[config.mk]
export PLATFORM = ihp-sg13g2
export DESIGN_NAME = audio_tone_gen
export DESIGN_NICKNAME = d
export VERILOG_FILES = /design/src/rtl/audio_gen_pkg.sv /design/src/rtl/tone_wave_lut.sv /design/src/rtl/audio_tone_gen.sv
export SDC_FILE = /design/constraint.sdc
export NUM_CORES = 1
export LEC_CHECK = 0
export BUFFER_PORTS_ARGS = -buffer_cell sg13g2_buf_4
export CAP_MARGIN = 20
export CORE_MARGIN = 24
export CORE_UTILIZATION = 45
export DETAILED_ROUTE_END_ITERATION = 8
export HOLD_SLACK_MARGIN = 0.1
export PLACE_DENSITY = 0.65
export SETUP_SLACK_MARGIN = 0.1
export SYNTH_ARGS = -nofsm -noshare
export SYNTH_HDL_FRONTEND = slang
export SYNTH_SLANG_ARGS = --single-unit
[constraint.sdc]
create_clock -name clk -period 7.2 [get_ports clk]
set_input_delay 1.44 -clock clk [delete_from_list [all_inputs] [get_ports clk]]
set_output_delay 1.44 -clock clk [all_outputs]
set_load 0.02 [all_outputs]
[src/rtl/audio_gen_pkg.sv]
// Shared definitions for the procedural audio tone source: sample-rate and
// datapath widths, the note descriptor, the player state encoding and a helper
// that converts a frequency in Hz into a phase increment.
package audio_gen_pkg;

  localparam int unsigned FS      = 12500;
  localparam int          SAMP_W  = 16;
  localparam int          PHASE_W = 24;
  localparam int          DUR_W   = 16;

  localparam logic signed [SAMP_W-1:0] AMP_DEFAULT = 16'sh2000;

  typedef struct packed {
    logic [PHASE_W-1:0] inc;
    logic [DUR_W-1:0]   dur;
  } note_t;

  typedef enum logic [1:0] {
    IDLE = 2'd0,
    PLAY = 2'd1,
    HOLD = 2'd2
  } tone_state_e;

  // round(freq_hz * 2^PHASE_W / FS), computed in 64-bit integer arithmetic.
  function automatic logic [PHASE_W-1:0] note_inc(input int unsigned freq_hz);
    longint unsigned num;
    num = longint'(freq_hz) << PHASE_W;
    return PHASE_W'((num + longint'(FS / 2)) / longint'(FS));
  endfunction

endpackage

[src/rtl/tone_wave_lut.sv]
// Combinational phase -> PCM sample mapping.
// Default build: square wave of +/-AMP, 0 for a rest.
// With AUDIO_TONE_TRIANGLE_EN defined: non-rest notes produce a triangle wave.
module tone_wave_lut
  import audio_gen_pkg::*;
#(
  parameter logic signed [SAMP_W-1:0] AMP = AMP_DEFAULT
) (
  input  logic [PHASE_W-1:0]        phase,
  input  logic                      rest,
  output logic signed [SAMP_W-1:0]  sample
);

`ifdef AUDIO_TONE_TRIANGLE_EN
  logic [SAMP_W-2:0]        p;
  logic [SAMP_W-2:0]        t;
  logic signed [SAMP_W-1:0] centered;
  logic signed [SAMP_W-1:0] doubled;
  logic                     unused_low_phase;

  // Fold the phase into a rising/falling ramp, centre it on zero, scale it.
  // NOTE: every variable assigned in always_comb gets a default first, so no
  // path can leave it unassigned and infer a latch.
  always_comb begin
    p        = phase[PHASE_W-2 -: SAMP_W-1];
    t        = phase[PHASE_W-1] ? ~p : p;
    centered = $signed({1'b0, t}) - $signed(SAMP_W'(1 << (SAMP_W-2)));
    doubled  = centered <<< 1;
    sample   = '0;
    if (!rest) begin
      sample = doubled >>> 2;
    end
  end

  assign unused_low_phase = ^phase[PHASE_W-SAMP_W-1:0];
`else
  logic unused_low_phase;

  // Square wave: phase MSB selects the polarity, rests are silent.
  // NOTE: every variable assigned in always_comb gets a default first, so no
  // path can leave it unassigned and infer a latch.
  always_comb begin
    sample = '0;
    if (!rest) begin
      sample = phase[PHASE_W-1] ? -AMP : AMP;
    end
  end

  assign unused_low_phase = ^phase[PHASE_W-2:0];
`endif

endmodule

[src/rtl/audio_tone_gen.sv]
// Note-driven PCM tone source. Accepts (phase increment, duration) notes and
// emits one signed sample per samp_tick through a valid/ready handshake.
// Optional triangle waveform: define AUDIO_TONE_TRIANGLE_EN.
module audio_tone_gen
  import audio_gen_pkg::*;
#(
  parameter logic signed [SAMP_W-1:0] AMP = AMP_DEFAULT
) (
  input  logic                      clk,
  input  logic                      rst,
  input  logic                      samp_tick,
  input  logic                      note_valid,
  output logic                      note_ready,
  input  logic [PHASE_W-1:0]        note_inc,
  input  logic [DUR_W-1:0]          note_dur,
  output logic                      samp_valid,
  input  logic                      samp_ready,
  output logic signed [SAMP_W-1:0]  samp_data,
  output logic                      busy,
  output logic                      overrun,
  output logic [31:0]               samp_count
);

  tone_state_e              state;
  logic [PHASE_W-1:0]       phase;
  logic [PHASE_W-1:0]       inc_q;
  logic [DUR_W-1:0]         dur_cnt;
  logic signed [SAMP_W-1:0] wave;

  tone_wave_lut #(
    .AMP (AMP)
  ) u_lut (
    .phase  (phase),
    .rest   (inc_q == '0),
    .sample (wave)
  );

  assign note_ready = (state == IDLE);
  assign busy       = (state != IDLE);

  // Note player: accept a note, generate one sample per tick, hold it until
  // downstream takes it, and track overruns and the handshaked sample count.
  // NOTE: sequential state uses non-blocking assignments only, so every flop
  // samples the pre-edge values regardless of statement order.
  always_ff @(posedge clk or posedge rst) begin
    if (rst) begin
      state      <= IDLE;
      phase      <= '0;
      inc_q      <= '0;
      dur_cnt    <= '0;
      samp_valid <= 1'b0;
      samp_data  <= '0;
      overrun    <= 1'b0;
      samp_count <= '0;
    end else begin
      case (state)
        IDLE: begin
          // Zero-length notes are accepted and dropped without leaving IDLE.
          if (note_valid && note_dur != '0) begin
            inc_q   <= note_inc;
            dur_cnt <= note_dur;
            phase   <= '0;
            state   <= PLAY;
          end
        end
        PLAY: begin
          if (samp_tick) begin
            samp_data  <= wave;
            phase      <= phase + inc_q;
            samp_valid <= 1'b1;
            dur_cnt    <= dur_cnt - DUR_W'(1);
            state      <= HOLD;
          end
        end
        HOLD: begin
          // A tick while a sample is pending is lost, not deferred.
          if (samp_tick) begin
            overrun <= 1'b1;
          end
          if (samp_ready) begin
            samp_valid <= 1'b0;
            samp_count <= samp_count + 32'd1;
            state      <= (dur_cnt == '0) ? IDLE : PLAY;
          end
        end
        default: begin
          state      <= IDLE;
          samp_valid <= 1'b0;
        end
      endcase
    end
  end

endmodule
==> summary.md, run 1 <==
| Metric | Value |
|---|---|
| Status | `finished, violations left` |
| Failing checks | `max-fanout violations` |
| MaxCap Viol Count | `0` |
| Worst-path fanout max | `5` |
| Crit-path slowest cell | `nand4_1` |
| Setup CP Type | `in2reg` |
| Unrepaired setup endpoints after global routing | `false` |
| Leakage | `743 nW` |
| Skew final | `0.00348 ns` |
| Maximum VDD drop | `0.00342 V` |
| Die Width | `202 um` |
| First-pass GRT wire length | `32.0 mm` |
| Tapcell count | `0` |
| Core Rows | `40` |
| Num ports | `97` |
| Final setup viols | `0` |
| Initial antenna violation count | `0` |
| Htree depth | `4` |
| Worst Setup End Kind | `flip-flop` |
| CP arrival | `3.50 ns` |
| PortBufs | `83` |
| Final nets | `818` |
| WL final | `around 20 mm` |
| Worst Hold Class | `reg2reg` |
| Num CTS Buffers | `17` |
| Layout area overhead | `18.0%` |
| # hold bufs at CTS | `0` |
| Routed Antenna Nets | `0` |
| Grt total ovfl | `0` |
| Top cells by area, synth | `dfrbpq_1 47%, o21ai_1 6.6%, xnor2_1 5.0%` |
| Placer Congestion | `0.516` |
| Combinational power share | `0.296` |
| Warnings from Yosys | `1` |
| Commonest non-fill, non-tap cells in the layout | `102 x dfrbpq_1, 83 x buf_4, 78 x o21ai_1` |
| WL/cell | `between 20 and 30 um` |
| CTS tree | `done` |
| Iteration-0 DRC Markers | `250` |
| Seq cells post-synth | `roughly 100` |
| Top delay family on crit path | `simple AND/OR/NAND/NOR gates` |
| Clock buffer depth | `2` |
| Slew headroom | `0.872` |
| Post-DR vias/cell | `approximately 6.2` |
| Fmax | `about 0.30 GHz` |
| CP Launch Type | `input pin` |
| Clock Sinks | `approximately 100` |
| Mean area per synthesized cell | `15.7 um2` |
| GRT Total Usage | `0.0666` |
| Initial Utilization | `0.459` |
| Die area | `slightly above 0.04 mm2` |
| # diodes | `0` |
| Final critical-path share of the clock period | `0.462` |
| Cell breakdown of the critical path | `buf_4 > nand3b_1 > or4_1 > nor4_2 > nand4_1 > nor4_2 > and4_1 > and3_2 > and3_2 > nand3_1 > xnor2_1` |
| # resized after CTS | `0` |
| Core footprint | `0.0232 mm2` |
| Clock latency on the worst-skew pair | `about 0.3 ns` |
| Slowest stage delay, CP | `0.34 ns` |
| Die H | `roughly 200 um` |
| Reg power frac | `0.493` |
| Flop2flop setup slack | `4.82 ns` |
| Via count | `4878` |
| Cells after Synth | `~700` |
| Mapped cell area | `0.0107 mm2` |
| Switching power | `0.000708 W` |
| Power share of the clock group | `0.211` |
| Final Max Tran Viols | `0` |
| Clock root buffer | `buf_8` |
| Share of layout cells above drive strength 1 | `0.133` |
| Critical Path RT | `7.38 ns` |
| Least-Margin Pin Slew | `0.321 ns` |
| Worst-path clk slew | `0.03 ns` |
| Final Hold Viols | `0` |
| Crit path buffers/inverters | `1` |
| Cell variety after synth | `31` |
| Most common cell after layout, fill and taps aside | `dfrbpq_1` |
| Fillers | `1288` |
| Largest net degree at the start of global routing | `17` |
| Number of global-route vias before repair | `4929` |
| Sw frac | `0.296` |
| Post-CTS setup buffers | `0` |
| Max-fanout violation count | `1` |
| Setup_tns | `0 ns` |
| Largest area contributor in the netlist | `dfrbpq_1` |
| Sequential-to-total area share from yosys stat | `0.468` |
| Hold WS | `between 0.2 and 0.3 ns` |
| P_int | `0.00169 W` |
| DR pass1 iterations | `4` |
| Post-DP HPWL | `15.8 mm` |
| Min cycle time layout | `3.32 ns` |
| Residual DRC count | `0` |
| Synth top area share | `0.468` |
| PwrDens | `190 mW/mm2` |
[routing by layer]
| layer | global-route usage | vias to the layer above | wire length, um |
|---|---|---|---|
| Metal4 | 0.000319 | 2 | 614 |
| Metal1 | - | 2585 | - |
| Metal2 | 0.164 | 2204 | 10200 |
| Metal5 | 0 | - | 3 |
| Metal3 | 0.108 | 87 | 9310 |
[Yosys cell counts (all sizes together)]
master	n
nor3	20
a21oi	37
nand2	66
nor2	39
nand3	21
tielo	1
a221oi	12
nand3b	6
dfrbpq	102
buf	64
a21o	11
or4	2
nor2b	2
nand4	13
a22oi	16
or3	9
mux2	28
and2	19
xor2	17
and4	1
and3	8
nor4	16
inv	39
nand2b	9
o21ai	78
xnor2	37
or2	7
[power by group through the flow]
stage	clock, W	sequential (W)	combinational [W]
2_1_floorplan	0	0.00111	0.000599
3_3_place_gp	0	0.00118	0.000683
3_5_place_dp	0	0.00119	0.000707
4_1_cts	0.000516	0.00118	0.000710
5_1_grt	0.000536	0.00120	0.000794
6_report	0.000506	0.00118	0.000709
[logic make-up (layout without fill, tap and decap cells)]
| kind of cell | count (synthesis) | count (layout) | synth area share |
|---|---|---|---|
| XOR/XNOR | 54 | 54 | 0.0735 |
| other | 1 | 13 | 0.000680 |
| AND/OR/NAND/NOR | 238 | 238 | 0.201 |
| buffers and inverters | 103 | 192 | 0.0656 |
| multiplexers | 28 | 28 | 0.0476 |
| AO/OA/AOI/OAI | 154 | 154 | 0.143 |
| flip-flops | 102 | 102 | 0.468 |
[metrics by stage]
step | area, um2 | util | total power, W | cells | setup slack [ns]
finish | 12600 | 0.542 | 0.00240 | 781 | 3.88
global route | 12600 | 0.542 | 0.00253 | 781 | 3.68
CTS | 12600 | 0.542 | 0.00241 | 781 | 3.89
detailed placement | 11800 | 0.508 | 0.00189 | 754 | 3.56
global placement | 11800 | 0.508 | 0.00187 | 754 | 3.61
floorplan | 10800 | - | 0.00171 | 692 | 3.80
[state kept, by name (all words and copies together) (netlist names)]
register,cells
overrun,1
samp_data,2
dur_cnt,16
samp_valid,1
phase,24
state,2
samp_count,32
inc_q,24
[final timing paths]
kind                                             from                    endpoint  cells past startpoint
max reg2reg                      state[1]$_DFFE_PP0P_  samp_count[31]$_DFFE_PP0P_                     10
min in group asynchronous                         rst   samp_count[9]$_DFFE_PP0P_                      3
min reg2reg                samp_count[31]$_DFFE_PP0P_  samp_count[31]$_DFFE_PP0P_                      1
min                        samp_count[31]$_DFFE_PP0P_  samp_count[31]$_DFFE_PP0P_                      1
max                                        samp_ready  samp_count[31]$_DFFE_PP0P_                     11
max in group asynchronous                         rst        inc_q[5]$_DFFE_PP0P_                      7
[cell type report]
type	count	area, um2	share of cell area
Inverter	39	212	0.0169
Multi-Input combinational cell	474	4970	0.394
Clock buffer	17	749	0.0595
Timing Repair Buffer	126	1520	0.120
Clock inverter	10	54.4	0.00432
Sequential cell	102	5000	0.397
Tie cell	13	94.3	0.00749
[worst register-to-register path, stage delays in order, from the launching register on]
cell,delay [ns]
dfrbpq_1,0.25
nand3b_1,0.17
or4_1,0.26
nor4_2,0.15
nand4_1,0.34
nor4_2,0.30
and4_1,0.25
and3_2,0.18
and3_2,0.16
nand3_1,0.10
xnor2_1,0.10
Power figures use the tool's default switching activity.
==> inputs of run 2 (changes only) <==
clock period = 3.3 ns   (was 7.2 ns; I/O delays follow)
==> run 2 against run 1 <==
The run still ends with max-fanout violations unresolved. Non-clock buffer count down 3. Sequential share of layout area rose by 0.063 points. Utilization decreased by 0.086 points. Power is 120% higher. Final area decreased by 0.16%. Count of clock-buffer cells in the layout stayed put. Die area did not move. Clock skew grew 0.0033 ns. Critical path depth unchanged. First-iteration DRC count is 11% higher. Worst setup slack worse by 3.1 ns. Critical endpoint unchanged. Largest power group unchanged.
==> summary.md, run 2 (synthesis gave the netlist of run 1 again) <==
| Metric | Value |
|---|---|
| Status | `finished, violations left` |
| Failing checks | `max-fanout violations` |
| Final setup viols | `0 (unchanged)` |
| # resized after CTS | `0 (unchanged)` |
| Die H | `202 um (unchanged)` |
| Final Max Tran Viols | `0 (unchanged)` |
| Worst Hold Class | `reg2reg` |
| Least-Margin Pin Slew | `0.352 ns (+0.0304 ns)` |
| Fillers | `1278 (-0.78%)` |
| GRT Total Usage | `0.0674 (+0.000772)` |
| Final nets | `815 (-0.37%)` |
| Clock Sinks | `102 (unchanged)` |
| Die area | `0.0408 mm2 (unchanged)` |
| Final worst slack | `0.743 ns (-3.13 ns)` |
| Grt total ovfl | `0 (unchanged)` |
| Routed Antenna Nets | `0 (unchanged)` |
| Setup_tns | `0 ns (unchanged)` |
| Unrepaired setup endpoints after global routing | `false` |
| Register Area | `0.00500 mm2 (unchanged)` |
| Share of layout cells above drive strength 1 | `0.135 (+0.00180)` |
| Worst-path fanout max | `5 (unchanged)` |
| Via count | `4905 (+0.55%)` |
| Critical Path RT | `3.49 ns (-3.89 ns)` |
| Core footprint | `0.0232 mm2 (unchanged)` |
| Commonest non-fill, non-tap cells in the layout | `102 x dfrbpq_1, 83 x buf_4, 78 x o21ai_1` |
| Fmax | `0.391 GHz` |
| CP Launch Type | `input pin` |
| Max FFs per register | `32 (unchanged)` |
| Multi-input logic area | `0.00497 mm2 (unchanged)` |
| Post-DP HPWL | `15.8 mm (about the same)` |
| Final Hold Viols | `0 (unchanged)` |
| CP arrival | `2.74 ns (-0.76 ns)` |
| Slowest stage delay, CP | `0.33 ns (about the same)` |
| Slew headroom | `0.860 (-0.0121)` |
| Setup CP Type | `in2reg` |
| Skew final | `0.00674 ns (+0.00326 ns)` |
| First-pass GRT wire length | `32.6 mm (+1.8%)` |
| Worst Setup End Kind | `flip-flop` |
| Final critical-path share of the clock period | `0.775` |
| Top delay family on crit path | `simple AND/OR/NAND/NOR gates` |
| Iteration-0 DRC Markers | `277 (+11%)` |
| Tapcell count | `0 (unchanged)` |
| Number of global-route vias before repair | `4994 (+1.3%)` |
| Max-fanout violation count | `1 (unchanged)` |
| # hold bufs at CTS | `0 (unchanged)` |
| MaxCap Viol Count | `0 (unchanged)` |
| Largest net degree at the start of global routing | `17 (unchanged)` |
| Initial Utilization | `0.459 (unchanged)` |
| Most common cell after layout, fill and taps aside | `dfrbpq_1` |
| Residual DRC count | `0 (unchanged)` |
| Die Width | `202 um (unchanged)` |
| Biggest register | `samp_count` |
| Post-DR vias/cell | `6.30 (+0.94%)` |
| Clock buffer depth | `2 (unchanged)` |
| Initial antenna violation count | `0 (unchanged)` |
| Largest regs | `samp_count: 32 flops, inc_q: 24 flops, phase: 24 flops` |
| # diodes | `0 (unchanged)` |
| Num ports | `97 (unchanged)` |
| Min cycle time layout | `2.56 ns` |
| WL/cell | `26.0 um (+1.2%)` |
| Htree depth | `4 (unchanged)` |
| Layout area overhead | `17.8%` |
| Maximum VDD drop | `0.0109 V (+220%)` |
| Post-placement setup slack | `0.420 ns (-3.14 ns)` |
| Post-CTS setup buffers | `0 (unchanged)` |
| Leakage | `748 nW (+0.60%)` |
| Worst-path clk slew | `0.03 ns (about the same)` |
| WL final | `20.3 mm (+0.79%)` |
| Core Rows | `40 (unchanged)` |
| Clock root buffer | `buf_8` |
| Num CTS Buffers | `17 (unchanged)` |
| Crit path buffers/inverters | `1 (unchanged)` |
| DR pass1 iterations | `4 (unchanged)` |
| PwrDens | `416 mW/mm2 (+120%)` |
| CTS tree | `done` |
| Cell breakdown of the critical path | `buf_4 > nand3b_1 > or4_1 > nor4_2 > nand4_1 > nor4_2 > and4_1 > and3_2 > and3_2 > nand3_1 > xnor2_1` |
| Crit-path slowest cell | `nand4_1` |
| Placer Congestion | `0.511 (-0.95%)` |
| PortBufs | `83 (unchanged)` |
| Clock latency on the worst-skew pair | `0.30 ns (about the same)` |
## run 2: worst reg2reg max path: cells and delay by family (launching register included)
kind          cells  stage delay, ns
simple gates      9            1.94
flops             1            0.25
xor+xnor          1            0.10
## run 2: layout make-up
| type | instances | share of cell area |
|---|---|---|
| clock buffers | 17 | 0.0596 |
| clock inverters | 10 | 0.00433 |
| inverters | 39 | 0.0169 |
| multi-input cells | 474 | 0.395 |
| flip-flops and latches | 102 | 0.398 |
| tie cells | 13 | 0.00751 |
| repair buffers | 123 | 0.119 |
## run 2: report_power, final
| group | switching (W) | internal (W) |
|---|---|---|
| combinational | 0.000845 | 0.000691 |
| clock | 0.000380 | 0.000735 |
| sequential | 0.000327 | 0.00225 |
## run 2: per-layer routing
metal,track usage,up-vias,wire length (um)
Metal4,0.000637,0,530
Metal1,-,2579,-
Metal2,0.164,2228,10300
Metal5,0,-,0
Metal3,0.111,98,9450
## run 2: stage by stage
step                      std cells   util  hold WS (ns)  total power, W  area (um2)
final                           778  0.541         0.281         0.00523       12600
after detailed placement        751  0.507         0.280         0.00412       11800
after CTS                       778  0.541         0.289         0.00525       12600
after floorplan                 692      -         0.270         0.00373       10800
after global placement          751  0.507         0.274         0.00406       11800
after global routing            778  0.541         0.301         0.00554       12600
## run 2: final timing paths
check / slack, ns / to / start / depth (start not counted)
min: 0.28 / samp_count[31]$_DFFE_PP0P_ / samp_count[31]$_DFFE_PP0P_ / 1
max: 0.74 / samp_count[31]$_DFFE_PP0P_ / samp_ready / 11
max in group asynchronous: 1.87 / phase[10]$_DFFE_PP0P_ / rst / 5
min reg2reg: 0.28 / samp_count[31]$_DFFE_PP0P_ / samp_count[31]$_DFFE_PP0P_ / 1
max reg2reg: 0.90 / samp_count[31]$_DFFE_PP0P_ / state[1]$_DFFE_PP0P_ / 10
min in group asynchronous: 0.65 / samp_count[10]$_DFFE_PP0P_ / rst / 2
==> inputs of run 3 (changes only) <==
clock period = 2.6 ns   (was 3.3 ns; I/O delays follow)
==> run 3 against run 2 <==
The flow still finishes with violations (max-fanout violations). Worst hold slack barely moved. First-iteration DRC count fell by 6.9%. Count of clock-buffer cells in the layout did not move. Largest power group unchanged. Combinational power rose by 28%. Largest cell class unchanged. Cell count rose by 1.0%. Clock skew fell by 0.0035 ns. Critical path depth did not move. Sequential share of layout area fell by 0.19 points.
==> summary.md, run 3 (synthesis gave the netlist of run 1 again) <==
| Metric | Value |
|---|---|
| Metal4 routed WL | `560 um (+5.7%)` |
| DR pass1 iterations | `5 (+1)` |
| Core Rows | `40 (unchanged)` |
| Critical Path RT | `2.78 ns (-0.71 ns)` |
| Grt total ovfl | `0 (unchanged)` |
| Clock buffer depth | `2 (unchanged)` |
| Commonest non-fill, non-tap cells in the layout | `102 x dfrbpq_1, 83 x buf_4, 78 x o21ai_1` |
| Initial Utilization | `0.459 (unchanged)` |
| Largest net degree at the start of global routing | `17 (unchanged)` |
| Max FFs per register | `32 (unchanged)` |
| # hold bufs at CTS | `0 (unchanged)` |
| Max-fanout violation count | `1 (unchanged)` |
| WL/cell | `26.0 um (-0.19%)` |
| Routed Antenna Nets | `0 (unchanged)` |
| PortBufs | `83 (unchanged)` |
| Reg2Reg Depth | `10 (unchanged)` |
| MaxCap Viol Count | `0 (unchanged)` |
| Failing checks | `max-fanout violations` |
| Die area | `0.0408 mm2 (unchanged)` |
| Clock latency on the worst-skew pair | `0.30 ns (about the same)` |
| Unrepaired setup endpoints after global routing | `false` |
| CP Launch Type | `input pin` |
| Hold WS | `0.281 ns (+0.000201 ns)` |
| Least-Margin Pin Slew | `0.395 ns (+0.0433 ns)` |
| Num CTS Buffers | `17 (unchanged)` |
| Min cycle time layout | `2.13 ns` |
| # resized after CTS | `0 (unchanged)` |
| First-pass GRT wire length | `32.6 mm (about the same)` |
| Num ports | `97 (unchanged)` |
| Initial antenna violation count | `0 (unchanged)` |
| Fillers | `1271 (-0.55%)` |
| Post-CTS setup buffers | `0 (unchanged)` |
| # diodes | `0 (unchanged)` |
| Residual DRC count | `0 (unchanged)` |
| Status | `finished, violations left` |
| Largest regs | `samp_count: 32 flops, inc_q: 24 flops, phase: 24 flops` |
| WL Metal2 | `10.5 mm (+2.5%)` |
| Clock Sinks | `102 (unchanged)` |
| Post-DP HPWL | `16.0 mm (+1.2%)` |
| Post-DR vias/cell | `6.35 (+0.68%)` |
| Final critical-path share of the clock period | `0.819` |
| PwrDens | `526 mW/mm2 (+27%)` |
| Hold Path Cell Cnt | `1 (unchanged)` |
| Final nets | `823 (+0.98%)` |
| Layout area overhead | `18.4%` |
| Tapcell count | `0 (unchanged)` |
| Skew final | `0.00327 ns (-0.00347 ns)` |
| Final setup viols | `0 (unchanged)` |
| Core footprint | `0.0232 mm2 (unchanged)` |
| Placer Congestion | `0.514 (+0.63%)` |
| Metal3 WL | `9.32 mm (-1.3%)` |
| Die Width | `202 um (unchanged)` |
| Share of layout cells above drive strength 1 | `0.135 (about the same)` |
| Worst Hold Class | `reg2reg` |
| Setup CP Type | `in2reg` |
| Die H | `202 um (unchanged)` |
| Final Max Tran Viols | `0 (unchanged)` |
| Htree depth | `4 (unchanged)` |
| Biggest register | `samp_count` |
| Final Hold Viols | `0 (unchanged)` |
| Worst Setup End Kind | `flip-flop` |
| Worst-path clk slew | `0.03 ns (about the same)` |
| WL final | `20.4 mm (+0.84%)` |
| Fmax | `0.470 GHz` |
| Setup_tns | `0 ns (unchanged)` |
| GRT Total Usage | `0.0676 (+0.000257)` |
| Clock root buffer | `buf_8` |
| Worst-path fanout max | `5 (unchanged)` |
| Number of global-route vias before repair | `4950 (-0.88%)` |
| CTS tree | `done` |
| Slew headroom | `0.842 (-0.0173)` |
| Maximum VDD drop | `0.0155 V (+42%)` |
| Most common cell after layout, fill and taps aside | `dfrbpq_1` |
| Via count | `4989 (+1.7%)` |
| Iteration-0 DRC Markers | `258 (-6.9%)` |
| CP arrival | `2.31 ns (-0.43 ns)` |
| Leakage | `745 nW (-0.40%)` |
[run 3: final timing paths]
check	from	endpoint	slack, ns
max	samp_ready	samp_count[31]$_DFFE_PP0P_	0.47
max reg2reg	state[1]$_DFFE_PP0P_	samp_count[31]$_DFFE_PP0P_	0.49
min reg2reg	samp_count[31]$_DFFE_PP0P_	samp_count[31]$_DFFE_PP0P_	0.28
min	samp_count[31]$_DFFE_PP0P_	samp_count[31]$_DFFE_PP0P_	0.28
max in group asynchronous	rst	inc_q[6]$_DFFE_PP0P_	1.52
min in group asynchronous	rst	samp_count[16]$_DFFE_PP0P_	0.51
[run 3: layer usage]
metal,vias to the layer above,share of wire,track usage
Metal4,4,0.027,0
Metal1,2594,-,-
Metal5,-,0.00054,0
Metal2,2266,0.52,0.170
Metal3,125,0.46,0.107
[run 3: per-stage QoR]
stage / std cells / total power, W / worst slack [ns] / instance area (um2) / util
after floorplan: 692 / 0.00474 / 0.117 / 10800 / -
after CTS: 786 / 0.00669 / 0.481 / 12600 / 0.544
after detailed placement: 759 / 0.00526 / 0.154 / 11800 / 0.509
after global placement: 759 / 0.00518 / 0.163 / 11800 / 0.509
final: 786 / 0.00665 / 0.472 / 12600 / 0.544
after global routing: 786 / 0.00704 / 0.265 / 12600 / 0.544
[run 3: final cells by class]
| cell class | instances | area, um2 | share of cell area |
|---|---|---|---|
| multi-input combinational | 474 | 4970 | 0.393 |
| tie | 13 | 94.3 | 0.00747 |
| clock inverter | 10 | 54.4 | 0.00431 |
| timing repair buffer | 131 | 1560 | 0.123 |
| clock buffer | 17 | 749 | 0.0593 |
| inverter | 39 | 212 | 0.0168 |
| sequential | 102 | 5000 | 0.396 |
[run 3: critical path: stages]
cell	delay [ns]
buf_4	0.08
nand3b_1	0.14
or4_1	0.27
nor4_2	0.16
nand4_1	0.21
nor4_2	0.18
and4_1	0.22
and3_2	0.17
and3_2	0.17
nand3_1	0.10
xnor2_1	0.10
[run 3: power by group]
| part | switching, W | internal, W | total, W |
|---|---|---|---|
| sequential | 0.000418 | 0.00286 | 0.00328 |
| clock | 0.000467 | 0.000933 | 0.00140 |
| combinational | 0.00108 | 0.000888 | 0.00197 |
